## src/rtl/fetch_pkg.sv

```systemverilog
// Shared fetch-stage constants and the entry type carried through the prefetch FIFO.
package fetch_pkg;
    localparam int WIDTH = 32;
    localparam logic [WIDTH-1:0] NOP_INSTR = 32'h0000_0013;
    localparam logic [WIDTH-1:0] RESET_PC  = 32'h0000_0000;

    typedef struct packed {
        logic [WIDTH-1:0] pc;
        logic [WIDTH-1:0] instr;
    } fetch_entry_t;

    function automatic logic [WIDTH-1:0] pc_plus4(input logic [WIDTH-1:0] pc);
        return pc + 32'd4;
    endfunction
endpackage

```

## src/rtl/sync_fifo.sv

```systemverilog
// Power-of-two FIFO of fetch entries with synchronous clear and occupancy count.
module sync_fifo
    import fetch_pkg::*;
#(
    parameter int DEPTH = 4
) (
    input  logic                   clk,
    input  logic                   rst,
    input  logic                   clear,
    input  logic                   push,
    input  logic                   pop,
    input  fetch_entry_t           wdata,
    output fetch_entry_t           rdata,
    output logic [$clog2(DEPTH):0] count,
    output logic                   empty
);
    localparam int PTR_W = $clog2(DEPTH);
    localparam int CNT_W = PTR_W + 1;
    localparam logic [CNT_W-1:0] FULL_C    = CNT_W'(DEPTH);
    localparam logic [CNT_W-1:0] ZERO_C    = {CNT_W{1'b0}};
    localparam logic [CNT_W-1:0] ONE_C     = CNT_W'(1'b1);
    localparam logic [PTR_W-1:0] PTR_ONE_C = PTR_W'(1'b1);

    fetch_entry_t     mem_r [DEPTH];
    logic [PTR_W-1:0] wr_ptr_r;
    logic [PTR_W-1:0] rd_ptr_r;
    logic [CNT_W-1:0] count_r;
    logic             do_push_s;
    logic             do_pop_s;
    logic             full_s;

    // A push into a full FIFO is only legal when a pop frees the slot in the same cycle
    always_comb begin
        full_s    = (count_r == FULL_C);
        do_pop_s  = pop && (count_r != ZERO_C);
        do_push_s = push && (!full_s || do_pop_s);
    end

    // Storage, pointers and occupancy
    always_ff @(posedge clk or negedge rst) begin
        if (!rst) begin
            for (int i = 0; i < DEPTH; i++) begin
                mem_r[i] <= {$bits(fetch_entry_t){1'b0}};
            end
            wr_ptr_r <= {PTR_W{1'b0}};
            rd_ptr_r <= {PTR_W{1'b0}};
            count_r  <= ZERO_C;
        end else if (clear) begin
            wr_ptr_r <= {PTR_W{1'b0}};
            rd_ptr_r <= {PTR_W{1'b0}};
            count_r  <= ZERO_C;
        end else begin
            if (do_push_s) begin
                mem_r[wr_ptr_r] <= wdata;
                wr_ptr_r        <= wr_ptr_r + PTR_ONE_C;
            end
            if (do_pop_s) begin
                rd_ptr_r <= rd_ptr_r + PTR_ONE_C;
            end
            case ({do_push_s, do_pop_s})
                2'b10:   count_r <= count_r + ONE_C;
                2'b01:   count_r <= count_r - ONE_C;
                default: count_r <= count_r;
            endcase
        end
    end

    assign rdata = mem_r[rd_ptr_r];
    assign count = count_r;
    assign empty = (count_r == ZERO_C);
endmodule

```

## src/rtl/fetch_queue.sv

```systemverilog
// Instruction fetch with prefetch FIFO: issues sequential requests, tags in-order
// responses with their PC, and squashes responses belonging to a redirected stream.
module fetch_queue #(
    parameter int                WIDTH    = fetch_pkg::WIDTH,
    parameter int                DEPTH    = 4,
    parameter logic [WIDTH-1:0]  RESET_PC = fetch_pkg::RESET_PC
) (
    input  logic             clk,
    input  logic             rst,
    input  logic             PCSrcE,
    input  logic [WIDTH-1:0] PCTargetE,
    input  logic             StallD,
    output logic             imem_req_valid,
    input  logic             imem_req_ready,
    output logic [WIDTH-1:0] imem_addr,
    input  logic             imem_rsp_valid,
    input  logic [WIDTH-1:0] imem_rsp_data,
    output logic             ValidD,
    output logic [WIDTH-1:0] InstrD,
    output logic [WIDTH-1:0] PCD,
    output logic [WIDTH-1:0] PCPlus4D
);
    import fetch_pkg::*;

    localparam int CNT_W = $clog2(DEPTH) + 1;
    localparam logic [CNT_W-1:0] ZERO_C  = {CNT_W{1'b0}};
    localparam logic [CNT_W-1:0] ONE_C   = CNT_W'(1'b1);
    localparam logic [CNT_W:0]   DEPTH_C = (CNT_W + 1)'(DEPTH);

    logic [WIDTH-1:0] pc_f_r;
    logic [WIDTH-1:0] rsp_pc_r;
    logic [CNT_W-1:0] inflight_r;
    logic [CNT_W-1:0] drop_cnt_r;
    logic [CNT_W-1:0] fifo_count_s;
    logic [CNT_W:0]   occupancy_s;
    logic             req_valid_s;
    logic             accept_s;
    logic             squash_s;
    logic             push_s;
    logic             pop_s;
    logic             fifo_empty_s;
    fetch_entry_t     push_entry_s;
    fetch_entry_t     head_entry_s;
    logic             valid_d_r;
    logic [WIDTH-1:0] instr_d_r;
    logic [WIDTH-1:0] pc_d_r;
    logic [WIDTH-1:0] pc_plus4_d_r;

    // Outstanding requests plus buffered entries never exceed FIFO capacity, so kept responses always fit
    always_comb begin
        occupancy_s        = {1'b0, inflight_r} + {1'b0, fifo_count_s};
        req_valid_s        = !PCSrcE && (occupancy_s < DEPTH_C);
        accept_s           = req_valid_s && imem_req_ready;
        squash_s           = PCSrcE || (drop_cnt_r != ZERO_C);
        push_s             = imem_rsp_valid && !squash_s;
        pop_s              = !PCSrcE && !StallD && !fifo_empty_s;
        push_entry_s.pc    = rsp_pc_r;
        push_entry_s.instr = imem_rsp_data;
    end

    sync_fifo #(
        .DEPTH (DEPTH)
    ) u_fifo (
        .clk   (clk),
        .rst   (rst),
        .clear (PCSrcE),
        .push  (push_s),
        .pop   (pop_s),
        .wdata (push_entry_s),
        .rdata (head_entry_s),
        .count (fifo_count_s),
        .empty (fifo_empty_s)
    );

    // Request PC, response PC tag, outstanding and squash counters
    always_ff @(posedge clk or negedge rst) begin
        if (!rst) begin
            pc_f_r     <= RESET_PC;
            rsp_pc_r   <= RESET_PC;
            inflight_r <= ZERO_C;
            drop_cnt_r <= ZERO_C;
        end else begin
            case ({accept_s, imem_rsp_valid})
                2'b10:   inflight_r <= inflight_r + ONE_C;
                2'b01:   inflight_r <= inflight_r - ONE_C;
                default: inflight_r <= inflight_r;
            endcase
            if (PCSrcE) begin
                pc_f_r   <= PCTargetE;
                rsp_pc_r <= PCTargetE;
                // Everything still outstanding after this edge belongs to the old stream
                drop_cnt_r <= imem_rsp_valid ? (inflight_r - ONE_C) : inflight_r;
            end else begin
                if (accept_s) begin
                    pc_f_r <= pc_plus4(pc_f_r);
                end
                if (push_s) begin
                    rsp_pc_r <= pc_plus4(rsp_pc_r);
                end
                if (imem_rsp_valid && (drop_cnt_r != ZERO_C)) begin
                    drop_cnt_r <= drop_cnt_r - ONE_C;
                end
            end
        end
    end

    // IF/ID pipeline register; redirect wins over stall
    always_ff @(posedge clk or negedge rst) begin
        if (!rst) begin
            valid_d_r    <= 1'b0;
            instr_d_r    <= NOP_INSTR;
            pc_d_r       <= {WIDTH{1'b0}};
            pc_plus4_d_r <= {WIDTH{1'b0}};
        end else if (PCSrcE) begin
            valid_d_r <= 1'b0;
        end else if (!StallD) begin
            if (fifo_empty_s) begin
                valid_d_r <= 1'b0;
                instr_d_r <= NOP_INSTR;
            end else begin
                valid_d_r    <= 1'b1;
                instr_d_r    <= head_entry_s.instr;
                pc_d_r       <= head_entry_s.pc;
                pc_plus4_d_r <= pc_plus4(head_entry_s.pc);
            end
        end
    end

    assign imem_req_valid = req_valid_s;
    assign imem_addr      = pc_f_r;
    assign ValidD         = valid_d_r;
    assign InstrD         = instr_d_r;
    assign PCD            = pc_d_r;
    assign PCPlus4D       = pc_plus4_d_r;
endmodule

```

## config.mk

```make
export PLATFORM = asap7
export DESIGN_NAME = fetch_queue
export DESIGN_NICKNAME = d
export VERILOG_FILES = /design/src/rtl/fetch_pkg.sv /design/src/rtl/sync_fifo.sv /design/src/rtl/fetch_queue.sv
export SDC_FILE = /design/constraint.sdc
export NUM_CORES = 1
export LEC_CHECK = 0
export ABC_AREA = 0
export BUFFER_PORTS_ARGS = -buffer_cell BUFx2_ASAP7_75t_R
export CAP_MARGIN = 20
export CORE_MARGIN = 3
export CORE_UTILIZATION = 39
export CORNER = BC
export DETAILED_ROUTE_END_ITERATION = 6
export SETUP_SLACK_MARGIN = 2.0
export SLEW_MARGIN = 20
export SYNTH_ARGS = -nofsm -noshare
export SYNTH_HDL_FRONTEND = slang
export SYNTH_HIERARCHICAL = 1
export SYNTH_MINIMUM_KEEP_SIZE = 0
export SYNTH_SLANG_ARGS = --single-unit
export TNS_END_PERCENT = 1
```

## constraint.sdc

```tcl
# times in ps, capacitances in fF
create_clock -name clk -period 371 [get_ports clk]
set_input_delay 74.2 -clock clk [delete_from_list [all_inputs] [get_ports clk]]
set_output_delay 74.2 -clock clk [all_outputs]
set_load 1 [all_outputs]
```

Yosys cells after proc, flatten, opt, wreduce, memory -nomap -nowiden

Cells that the tools add are included.

$add $sub $neg: 11
Order comparisons: 4
Eq/ne operators: 6
Muxes and demuxes: 24
Bitwise logic cells: 5
Reduce and logical (&&, ||, !) cells: 29

Operators with widths:

| operator                                                                     | count |
|---|---|
| 256-bit bitwise mux                                                          | 1 |
| 64-bit 2-to-1 mux                                                            | 3 |
| 32-bit 2-to-1 mux                                                            | 5 |
| 64-bit binary-select mux with 2-bit select                                   | 1 |
| 64-bit demux with 2-bit select                                               | 1 |
| 32-bit by 3-bit adder with 32-bit output, second input constant              | 3 |
| 3-bit 2-to-1 mux                                                             | 4 |
| 3-bit case mux with 2 select lines                                           | 2 |
| 2-bit nonzero test                                                           | 6 |
| 1-bit logical AND                                                            | 9 |
| 3-bit nonzero test                                                           | 3 |
| 3-bit by 1-bit subtractor with 3-bit output, second input constant           | 3 |
| 2-bit 2-to-1 mux                                                             | 4 |
| 3-bit by 1-bit adder with 3-bit output, second input constant                | 2 |
| 3-bit >= comparator, second input constant                                   | 2 |
| 2-bit inverter with 3-bit output                                             | 2 |
| 1-bit logical NOT                                                            | 5 |
| 2-bit by 1-bit adder with 2-bit output, second input constant                | 2 |
| 3-bit by 3-bit adder with 4-bit output                                       | 1 |
| 2-bit by 1-bit equality test with 1-bit output, second input constant        | 2 |
| 2-bit equality test, second input constant                                   | 2 |
| 4-bit by 3-bit less-than comparator with 1-bit output, second input constant | 1 |
| 2-bit AND reduction                                                          | 2 |
| 3-bit equality test, second input constant                                   | 1 |
| 7 further kinds                                                              | 12 |

Register bits after elaboration: 430
Input port bits: 70
Output and inout bits: 130
Word-level logic and storage cells: 98

Depth between registers and ports, before layout

Gate-level depths: netlist of run 1.

Word-level depth: 9
Depth in mapped cells: 13
Mapped depth without buffers: 8

Cells and area by module

Netlist of run 1, hierarchy kept.

By module, submodules not included:

| module      | instances | cells an instance | area an instance (um2) | seq. area each (um2) |
|---|---|---|---|---|
| sync_fifo   | 1         | 1566              | 209.194                | 99.698 |
| fetch_queue | 1         | 970               | 133.553                | 61.790 |

Worst setup path after synthesis of run 1

Ideal clock, no wire load.

Path kind: register -> register
Start: register u_fifo.count_r[1] (netlist: u_fifo/count[1])
End: register u_fifo/mem_r[100] (netlist name)
Arrival: 321.7 ps
Data required time: 365.8 ps
Path slack: 44.1 ps
Stages on the path, launching flop included: 13
Cells stage by stage: DFFASRHQNx1 AND3x1 BUFx2 OR3x1 BUFx2 INVx1 BUFx2 INVx2 AND4x2 OR5x1 BUFx3 BUFx4f AO21x2

Cells in the longest elaborated chain, start to end: 7
Elaborated cells on any way between the ends: 10

Ends and longest elaborated chain:

| item                           | line              | text |
|---|---|---|
| start: declaration             | sync_fifo.sv:27   | `logic [CNT_W-1:0] count_r;` |
| start signal: assignment       | sync_fifo.sv:61   | `2'b10: count_r <= count_r + ONE_C;` |
| start signal: assignment       | sync_fifo.sv:62   | `2'b01: count_r <= count_r - ONE_C;` |
| start signal: assignment       | sync_fifo.sv:63   | `default: count_r <= count_r;` |
| 3-bit logical NOT              | sync_fifo.sv:70   | `assign empty = (count_r == ZERO_C);` |
| net fifo_empty_s               | fetch_queue.sv:41 | `logic fifo_empty_s;` |
| 1-bit logical NOT              | fetch_queue.sv:56 | `pop_s = !PCSrcE && !StallD && !fifo_empty_s;` |
| 1-bit logical AND              | fetch_queue.sv:56 |  |
| net pop_s                      | fetch_queue.sv:40 | `logic pop_s;` |
| 1-bit logical AND              | sync_fifo.sv:35   | `do_pop_s = pop && (count_r != ZERO_C);` |
| 1-bit logical OR               | sync_fifo.sv:36   | `do_push_s = push && (!full_s \|\| do_pop_s);` |
| 1-bit logical AND              | sync_fifo.sv:36   |  |
| 2-bit AND reduction (no line)  | --                |  |
| end signal: indexed assignment | sync_fifo.sv:43   | `mem_r[i] <= {$bits(fetch_entry_t){1'b0}};` |
| end signal: indexed assignment | sync_fifo.sv:54   | `mem_r[wr_ptr_r] <= wdata;` |
| end: declaration               | sync_fifo.sv:24   | `fetch_entry_t mem_r [DEPTH];` |

The timed path passes the listed nets, and every way through them passes these cells.
A chain may end at the register's enable or synchronous reset.

==> results of run 1 <==
[final timing paths]
| check | slack, ps | from | cells after the start | end |
|---|---|---|---|---|
| worst max-delay path | 18 | u_fifo/rd_ptr_r[0]$_DFFE_PN0P_ | 10 | PCPlus4D[30]$_DFFE_PN0P_ |
| worst min-delay path | 4 | rst | 1 | u_fifo/mem_r[155]$_DFFE_PN0P_ |
| worst max register to register | 18 | u_fifo/rd_ptr_r[0]$_DFFE_PN0P_ | 10 | PCPlus4D[30]$_DFFE_PN0P_ |
| worst min register to register | 40 | PCPlus4D[2]$_DFFE_PN0P_ | 1 | PCPlus4D[2]$_DFFE_PN0P_ |
| max in group asynchronous | 243 | rst | 2 | InstrD[4]$_DFFE_PN1P_ |
| min in group clk | 9 | PCTargetE[19] | 3 | rsp_pc_r[19]$_DFFE_PN0P_ |
[metal layers]
| layer | GRT usage [%] | vias to the layer above | routed length (µm) |
|---|---|---|---|
| M2 | 19.8 | 14300 | 3500 |
| M4 | 3.26 | 141 | 1180 |
| M7 | 0 | - | 0 |
| M6 | 0 | 0 | 0 |
| M3 | 14.8 | 1724 | 3950 |
| M1 | - | 9170 | - |
| M5 | 1.11 | 0 | 183 |
[flip-flops by register name, summed over array words and instances (netlist names)]
signal and flops:
PCD 32, u_fifo/mem_r 256, u_fifo/rd_ptr_r 2, rsp_pc_r 31, InstrD 32, u_fifo/count 3, u_fifo/wr_ptr_r 2, imem_addr 31
drop_cnt_r 3, inflight_r 3, PCPlus4D 30, ValidD 1
[per-stage QoR]
step | util (%) | hold slack, ps | cells | power [mW] | setup slack (ps)
after global routing | 44.4 | 1.72 | 3317 | 4.34 | 10.3
final | 44.4 | 4.23 | 3317 | 4.21 | 18.4
after detailed placement | 43.2 | 40.7 | 3273 | 2.89 | 29.0
after CTS | 44.4 | 0.815 | 3317 | 4.22 | 26.5
after global placement | 43.2 | 39.4 | 3273 | 2.87 | 32.4
after floorplan | - | 38.0 | 2960 | 2.62 | 44.1
[final cells by class]
cell class                 count  area, µm²  area share [%]
timing repair buffer         260       21.4            5.59
clock buffer                  38       9.42            2.46
tie                          426       18.6            4.87
clock inverter                 6      0.758           0.198
multi-input combinational   1448        144            37.6
tap                          271       7.90            2.06
sequential                   426        161            42.2
inverter                     442       19.4            5.08
[cell families (layout without fill, tap and decap cells)]
| family | count (synthesis) | after routing | share of synthesized area, % |
|---|---|---|---|
| xor gates and xnor gates | 45 | 45 | 2.13 |
| buffers and inverters | 660 | 746 | 10.9 |
| DFF | 426 | 426 | 47.1 |
| and+or+nand+nor | 714 | 714 | 20.0 |
| other | 2 | 426 | 0.0255 |
| AOI/OAI and AO/OA | 689 | 689 | 19.7 |
[layout by cell type, fill, tap and decap left out, types with 18 or more instances in the layout]
cell type and count:
OR5x1 18, NOR2x1 80, NAND2x1 99, XOR2x2 22
AND2x2 68, BUFx3 36, AND4x1 275, BUFx6f 25
OR3x1 45, OA21x2 38, AND3x1 54, INVx1 436
BUFx2 204, OR4x1 24, TIEHIx1 426, XNOR2x2 18
OA211x2 70, AO21x2 81, BUFx16f 22, AO21x1 431
DFFASRHQNx1 426
[power breakdown]
part | leakage, nW | switching (mW) | internal [mW]
registers | 44.9 | 0.144 | 1.49
logic | 136 | 0.658 | 0.571
clock network | 9.61 | 0.632 | 0.714
total | 190 | 1.43 | 2.77
==> run_results.csv, run 1 <==
group,metric,value,unit
critical_path,critPathKind,"reg2reg",
critical_path,worst_path_most_repeated_cell,"AND5x1",
yosys,synthArstFlopShare,100,%
clock_network,tritoncts,"built",
cells_and_area,fin_nets,3098,
yosys,syn_area,343,µm²
critical_path,worst_ep_required_time,427,ps
routing,wl_per_cell,2.66,µm
routing,drc,0,
timing,tightest_slew,283,ps
clock_network,clk_path_buf_depth,3,
floorplan,die_area,0.00127,mm²
timing,period_share,95.0,%
critical_path,crit_buf_inv,2,
global_route,grt_overflow,0,
clock_network,clkTransAtPathRegs,14,ps
place,dpl.hpwl,5.82,mm
critical_path,cp_slowest_cell,"AND4x1",
timing,max_slew_margin,11.7,%
critical_path,crit_chain,"BUFx6f > BUFx3 > NAND2x1 > OA211x2 > AO21x1 > AND5x1 > AND4x1 > AND5x1 > XOR2x2 > OA21x2",
place,port_buffers,199,
routing,finalWirelength,8.81,mm
yosys,syn_inst,2536,
yosys,yosysWarnings,33,
timing,finClkSkew,8.37,ps
clock_network,cts_buffers,24,
critical_path,cp.arrival,408,ps
yosys,synth_common_cells,"INVx1, AO21x1, DFFASRHQNx1",
cells_and_area,final_design_area_no_fill,383,µm²
timing,slew_violations,0,
power_and_ir_drop,ir_worst_vdd,7780,µV
timing,rsz0062_at_grt,"no",
power_and_ir_drop,p_per_area,11000,mW/mm²
yosys,synth_top_cell_by_area,"DFFASRHQNx1",
timing,setup_violations,0,
floorplan,start_util,39.7,%
yosys,synth_seq_cells,426,
timing,hold_violations,0,
clock_network,cts-root-buf,"BUFx8",
cells_and_area,antenna_cells,0,
global_route,grt_pass1_wl,13.2,mm
critical_path,cp_top_family,"simple AND/OR/NAND/NOR gates",
timing,fin_setup_tns,0,ps
yosys,synth_top_area_share,47.1,%
routing,antenna_left,0,
clock_network,cts.sinks,426,
place,gp_congestion,0.557,
yosys,synth_most_common_cell,"INVx1",
clock_network,cts_resized,0,
critical_path,slowest_delay,54,ps
clock_network,cts_hold_buf,0,
status,status,"finished, final reports clean",
timing,max_freq,2840,MHz
floorplan,pin_count,200,
hold_path,hp-class,"in2async",
floorplan,coreArea,863,µm²
floorplan,die_h,35.6,µm
place,place_area,373,µm²
yosys,syn_avg_cell_area,0.135,µm²
routing,dr.pass1.iters,4,
cells_and_area,drive_above_1_share,21.4,%
floorplan,fp-row-count,108,
critical_path,critPathLaunchType,"register",
routing,drt_iter0_drc,614,
clock_network,clk_latency,75,ps
critical_path,end_kind,"register",
yosys,synth.area.top_cells,"DFFASRHQNx1, AO21x1, AND4x1",
timing,period_minus_slack,353,ps
yosys,synthFlopType,"DFFASRHQNx1",
global_route,grt_pass1_vias,22400,
yosys,synth.lib_cells_used.distinct,46,
floorplan,die_x,35.6,µm
run,maxCapViolCount,0,
cells_and_area,fillers,4418,
global_route,grt_usage,7.96,%
global_route,grt_max_degree,117,
routing,routed-via-count,25300,
yosys,yosysSeqAreaShare,47.1,%
clock_network,post-cts-setup-buffers,0,
power_and_ir_drop,power_leakage,190,nW
critical_path,cp_max_fo,28,
routing,vias_per_cell,7.64,
clock_network,htreeDepth,1,
cells_and_area,area_growth,11.7,%
No activity file was read; power rests on OpenSTA's default activity.
==> inputs of run 2 (changes only) <==
--- a/config.mk
+++ b/config.mk
@@ -11,6 +11,7 @@
 export CORE_MARGIN = 3
 export CORE_UTILIZATION = 39
 export CORNER = BC
+export CTS_BUF_LIST = BUFx8_ASAP7_75t_R
 export DETAILED_ROUTE_END_ITERATION = 6
 export SETUP_SLACK_MARGIN = 2.0
 export SLEW_MARGIN = 20
==> run 2 against run 1 <==
Net effect: largest cell class unchanged; sequential power barely moved; critical endpoint unchanged; hold slack better by 6.8 ps; the run now ends with slew limit unresolved; clock power grew 6%; largest power group unchanged; sequential cell count is the same; clock-buffer cell count rose by 27.
==> run_results.csv, run 2 (synthesis results as in run 1) <==
group,metric,value,unit
cells_and_area,mostFrequentLayoutCells,"INVx1, AO21x1, DFFASRHQNx1, TIEHIx1, AND4x1",
cells_and_area,fin_nets,3125,
routing,finalWirelength,8.89,mm
floorplan,start_util,39.7,%
status,violations,"slew limit",
floorplan,die_x,35.6,µm
critical_path,slowest_delay,54,ps
critical_path,cp_max_fo,28,
cells_and_area,multi_input_area,144,µm²
cells_and_area,fillers,4450,
cells_and_area,seqCellArea,161,µm²
clock_network,post-cts-setup-buffers,0,
routing,drc,0,
routing,routed-via-count,25600,
cells_and_area,antenna_cells,0,
floorplan,coreArea,863,µm²
routing,dr.pass1.iters,4,
floorplan,die_h,35.6,µm
global_route,grt_pass1_wl,13.3,mm
timing,fin_setup_tns,0,ps
cells_and_area,largest_reg_flops,256,
clock_network,cts_buffers,51,
timing,max_freq,2870,MHz
power_and_ir_drop,power_leakage,191,nW
clock_network,cts.sinks,426,
critical_path,critPathKind,"reg2reg",
clock_network,cts_hold_buf,0,
place,port_buffers,199,
timing,tightest_slew,364,ps
timing,hold_violations,0,
global_route,grt_usage,8.06,%
run,maxCapViolCount,0,
global_route,grt_max_degree,117,
cells_and_area,top_register,"u_fifo/mem_r",
power_and_ir_drop,p_per_area,11200,mW/mm²
hold_path,hp-class,"in2async",
cells_and_area,final_common_cell,"INVx1",
global_route,grt_overflow,0,
clock_network,tritoncts,"built",
clock_network,htreeDepth,2,
status,status,"complete, but fails checks",
routing,antenna_left,0,
routing,wl_m2,3.51,mm
critical_path,crit_chain,"BUFx6f > BUFx3 > NAND2x1 > OA211x2 > AO21x1 > AND5x1 > AND4x1 > AND5x1 > XOR2x2 > OA21x2",
timing,finClkSkew,5.75,ps
cells_and_area,area_growth,12.3,%
timing,setup_violations,0,
critical_path,worst_ep_required_time,424,ps
cells_and_area,utilization,44.6,%
global_route,grt_pass1_vias,22700,
routing,wl_per_cell,2.65,µm
routing,route.m4.wl,1.21,mm
clock_network,clkTransAtPathRegs,12,ps
floorplan,die_area,0.00127,mm²
place,dpl.hpwl,5.82,mm
timing,period_share,94.1,%
clock_network,clk_latency,68,ps
floorplan,fp-row-count,108,
clock_network,cts-root-buf,"BUFx8",
place,gp_congestion,0.557,
critical_path,end_kind,"register",
clock_network,clk_path_buf_depth,3,
timing,max_slew_margin,-13.8,%
clock_network,cts_resized,0,
critical_path,cp.arrival,402,ps
timing,slew_violations,41,
power_and_ir_drop,ir_worst_vdd,3550,µV
floorplan,pin_count,200,
routing,drt_iter0_drc,613,
timing,rsz0062_at_grt,"no",
critical_path,worst_path_most_repeated_cell,"AND5x1",
routing,dr_wl_m3,3.96,mm
critical_path,cp_slowest_cell,"AND4x1",
critical_path,critPathLaunchType,"register",
cells_and_area,drive_above_1_share,21.9,%
routing,vias_per_cell,7.61,
timing,period_minus_slack,349,ps
==> run 2: cell types whose count changed in the layout (fill, tap and decap cells not counted) <==
cell	before	now
BUFx12	3	0
INVx2	5	7
INVx1	436	451
BUFx2	204	198
INVx5	2	0
BUFx16f	22	0
INVx3	2	1
BUFx8	8	66
CKINVDCx5p33	1	0
==> run 2: worst paths after layout <==
check,startpoint,endpoint,slack [ps],cells past startpoint
worst min-delay path,rst,u_fifo/mem_r[155]$_DFFE_PN0P_,11,1
worst min register to register,PCPlus4D[2]$_DFFE_PN0P_,PCPlus4D[2]$_DFFE_PN0P_,40,1
max in group asynchronous,rst,InstrD[4]$_DFFE_PN1P_,236,2
worst max-delay path,u_fifo/rd_ptr_r[0]$_DFFE_PN0P_,PCPlus4D[30]$_DFFE_PN0P_,22,10
min in group clk,PCTargetE[19],rsp_pc_r[19]$_DFFE_PN0P_,19,3
worst max register to register,u_fifo/rd_ptr_r[0]$_DFFE_PN0P_,PCPlus4D[30]$_DFFE_PN0P_,22,10
==> run 2: layout make-up <==
| type | count | area share (%) |
|---|---|---|
| clock inverter | 19 | 0.242 |
| tap | 271 | 2.05 |
| clock buffer | 65 | 2.95 |
| multi-input combinational | 1448 | 37.4 |
| sequential | 426 | 41.9 |
| tie | 426 | 4.84 |
| inverter | 442 | 5.05 |
| timing repair buffer | 260 | 5.56 |
==> run 2: per-layer routing <==
layer,track usage [%],share of wire [%]
M2,19.9,40
M6,0,0
M7,0,0
M3,14.7,45
M4,3.59,14
M5,1.31,2.4
==> run 2: worst max-delay path, delay by kind of cell (launching register included) <==
family          cells  cell delay (ps)
buf+inv             2               52
simple gates        4              141
flops               1               48
compound gates      3               56
xor+xnor            1               26
==> run 2: where the power goes <==
part	switching (mW)	leakage, nW	internal (mW)
sequential	0.144	44.9	1.49
clock	0.634	10.3	0.799
combinational	0.658	136	0.571
total	1.44	191	2.86
==> run 2: metrics by stage <==
stage               worst slack, ps  hold WS, ps  area [µm²]  instances  total power [mW]
CTS                            29.1         8.44         385       3357              4.31
floorplan                      44.1         38.0         361       2960              2.62
global placement               32.4         39.4         373       3273              2.87
global route                   11.8         7.09         385       3357              4.45
detailed placement             29.0         40.7         373       3273              2.89
finish                         22.0         11.1         385       3357              4.30
==> inputs of run 3 (changes only) <==
--- a/config.mk
+++ b/config.mk
@@ -9,7 +9,7 @@
 export BUFFER_PORTS_ARGS = -buffer_cell BUFx2_ASAP7_75t_R
 export CAP_MARGIN = 20
 export CORE_MARGIN = 3
-export CORE_UTILIZATION = 39
+export CORE_UTILIZATION = 31
 export CORNER = BC
 export CTS_BUF_LIST = BUFx8_ASAP7_75t_R
 export DETAILED_ROUTE_END_ITERATION = 6
==> constraint.sdc (replaced) <==
# times in ps, capacitances in fF
create_clock -name clk -period 371 [get_ports clk]
set_input_delay 37.1 -clock clk [delete_from_list [all_inputs] [get_ports clk]]
set_output_delay 37.1 -clock clk [all_outputs]
set_load 1 [all_outputs]
==> run 3 against run 2 <==
Net effect: the flow now finishes without violations; register-to-register slack worse by 10 ps; utilization shrank 8.1 points; fmax fell by 2.8%; first-iteration DRC count up 14%; via count up 2.2%; combinational power up 4%; final area is 3.6% higher; global-route usage down 1.1 points; non-clock buffer count up 134; cell count up 5.5%; critical path type unchanged.
==> run_results.csv, run 3 (synthesis results as in run 1) <==
group,metric,value,unit
power_and_ir_drop,share_comb_of_total_power,28.5,%
cells_and_area,top_register,"u_fifo/mem_r",
power_and_ir_drop,power.total,4.47,mW
timing,period_share,96.8,%
power_and_ir_drop,swShare,33.5,%
routing,vias_per_cell,7.37,
critical_path,r2r_cells,9,
routing,routed-via-count,26100,
critical_path,end_kind,"register",
cells_and_area,fillers,5418,
critical_path,crit_end,"PCPlus4D[31]$_DFFE_PN0P_",
place,dpl.hpwl,5.86,mm
power_and_ir_drop,p_per_area,11200,mW/mm²
routing,drc,0,
floorplan,start_util,31.3,%
clock_network,clkTransAtPathRegs,12,ps
clock_network,cts_buffers,54,
timing,setup_violations,0,
hold_path,hp-class,"in2reg",
critical_path,r2r_start,"u_fifo/rd_ptr_r[0]$_DFFE_PN0P_",
critical_path,worst_ep_required_time,426,ps
power_and_ir_drop,power_frac_seq,36.5,%
global_route,grt-busiest-layer,"M2",
status,status,"finished, final reports clean",
clock_network,tritoncts,"built",
cells_and_area,final_cells,3543,
critical_path,cp-startpoint,"u_fifo/rd_ptr_r[0]$_DFFE_PN0P_",
routing,antenna_left,0,
global_route,grt_pass1_wl,13.6,mm
critical_path,critPathKind,"reg2reg",
routing,dr.pass1.iters,4,
cells_and_area,largest_reg_flops,256,
floorplan,die_x,39.3,µm
timing,rsz0062_at_grt,"no",
global_route,grt_pass1_vias,22500,
timing,hold_violations,0,
place,place_inst,3306,
timing,fin_setup_tns,0,ps
floorplan,die_area,0.00154,mm²
power_and_ir_drop,p_sw,1.50,mW
power_and_ir_drop,clockPowerShare,34.9,%
cells_and_area,fin_nets,3262,
cells_and_area,mostFrequentLayoutCells,"INVx1, AO21x1, DFFASRHQNx1, TIEHIx1, BUFx2",
clock_network,clk_path_buf_depth,3,
cells_and_area,area_growth,16.4,%
clock_network,clk_latency,71,ps
critical_path,reg2reg_slack,12,ps
routing,wl_per_cell,2.62,µm
floorplan,die_h,39.3,µm
timing,slew_violations,0,
place,gp_congestion,0.540,
place,port_buffers,199,
global_route,use_m4,2.48,%
floorplan,coreArea,0.00109,mm²
timing,finClkSkew,5.21,ps
critical_path,rr_endpoint,"PCPlus4D[31]$_DFFE_PN0P_",
clock_network,cts.sinks,426,
global_route,grt_max_degree,267,
floorplan,pin_count,200,
critical_path,critPathLaunchType,"register",
clock_network,cts-root-buf,"BUFx8",
power_and_ir_drop,intPower,2.98,mW
power_and_ir_drop,power_leakage,199,nW
timing,tightest_slew,256,ps
cells_and_area,drive_above_1_share,25.2,%
power_and_ir_drop,ir_worst_vdd,3310,µV
critical_path,cp.arrival,415,ps
clock_network,cts_resized,0,
global_route,grt_usage,6.93,%
timing,period_minus_slack,359,ps
cells_and_area,antenna_cells,0,
clock_network,htreeDepth,2,
global_route,grt_overflow,0,
run,maxCapViolCount,0,
floorplan,fp-row-count,122,
critical_path,cp_max_fo,58,
timing,max_slew_margin,19.9,%
global_route,m2_usage,18.4,%
routing,drt_iter0_drc,698,
timing,max_freq,2780,MHz
global_route,grt_use_m3,11.8,%
routing,finalWirelength,9.29,mm
cells_and_area,final_common_cell,"INVx1",
run 3: critical path, cell delays in order (launching register included):
cell	delay (ps)
DFFASRHQNx1	48
BUFx6f	29
BUFx3	44
OA211x2	29
AO21x1	19
AND2x2	17
AND4x1	52
AND5x1	40
XOR2x2	26
OA21x2	14
run 3: per-stage QoR:
| stage | utilization (%) | setup WS [ps] | hold WS [ps] | area [µm²] |
|---|---|---|---|---|
| 3_5_place_dp | 34.2 | 22.1 | 40.0 | 374 |
| 3_3_place_gp | 34.2 | 25.3 | 40.0 | 374 |
| 6_report | 36.5 | 11.8 | 4.93 | 399 |
| 2_1_floorplan | - | 44.1 | 11.3 | 361 |
| 4_1_cts | 36.4 | 20.1 | 0.0300 | 398 |
| 5_1_grt | 36.5 | 8.74 | 0.478 | 399 |
run 3: worst min path at each step:
stage                                          endpoint                    start  slack, ps  cells past startpoint
final                     u_fifo/mem_r[194]$_DFFE_PN0P_         imem_rsp_data[2]          5                      4
after global routing      u_fifo/mem_r[148]$_DFFE_PN0P_        imem_rsp_data[20]        0.5                      4
after CTS                 u_fifo/mem_r[211]$_DFFE_PN0P_        imem_rsp_data[19]       0.03                      4
after detailed placement        PCPlus4D[6]$_DFFE_PN0P_  PCPlus4D[6]$_DFFE_PN0P_         40                      1
after global placement          PCPlus4D[2]$_DFFE_PN0P_  PCPlus4D[2]$_DFFE_PN0P_         40                      1
after floorplan                   InstrD[0]$_DFFE_PN1P_                      rst         11                      0
run 3: cell type report:
| type | instances | area (µm²) | share of cell area, % |
|---|---|---|---|
| Multi-Input combinational cell | 1448 | 144 | 36.0 |
| Clock inverter | 31 | 2.43 | 0.610 |
| Timing Repair Buffer | 394 | 32.1 | 8.05 |
| Inverter | 442 | 19.4 | 4.87 |
| Sequential cell | 426 | 161 | 40.5 |
| Clock buffer | 70 | 12.2 | 3.07 |
| Tie cell | 426 | 18.6 | 4.67 |
| Tap cell | 306 | 8.92 | 2.24 |
run 3: what timing repair did:
| item | CTS | global route |
|---|---|---|
| setup buffers | 0 | 0 |
| hold buffers | 131 | 2 |
| hold endpoints to repair | 271 | 3 |
run 3: power by group through the flow:
| stage | clock [mW] | sequential [mW] | combinational, mW |
|---|---|---|---|
| final | 1.56 | 1.64 | 1.28 |
| after global routing | 1.65 | 1.65 | 1.34 |
| after CTS | 1.58 | 1.64 | 1.27 |
| after detailed placement | 0 | 1.66 | 1.24 |
| after global placement | 0 | 1.66 | 1.23 |
| after floorplan | 0 | 1.63 | 0.990 |
run 3: metal layers:
| metal | routed length, µm | vias up |
|---|---|---|
| M4 | 1100 | 182 |
| M1 | - | 9529 |
| M5 | 282 | 4 |
| M2 | 4030 | 14800 |
| M7 | 3 | - |
| M3 | 3870 | 1638 |
| M6 | 0 | 2 |
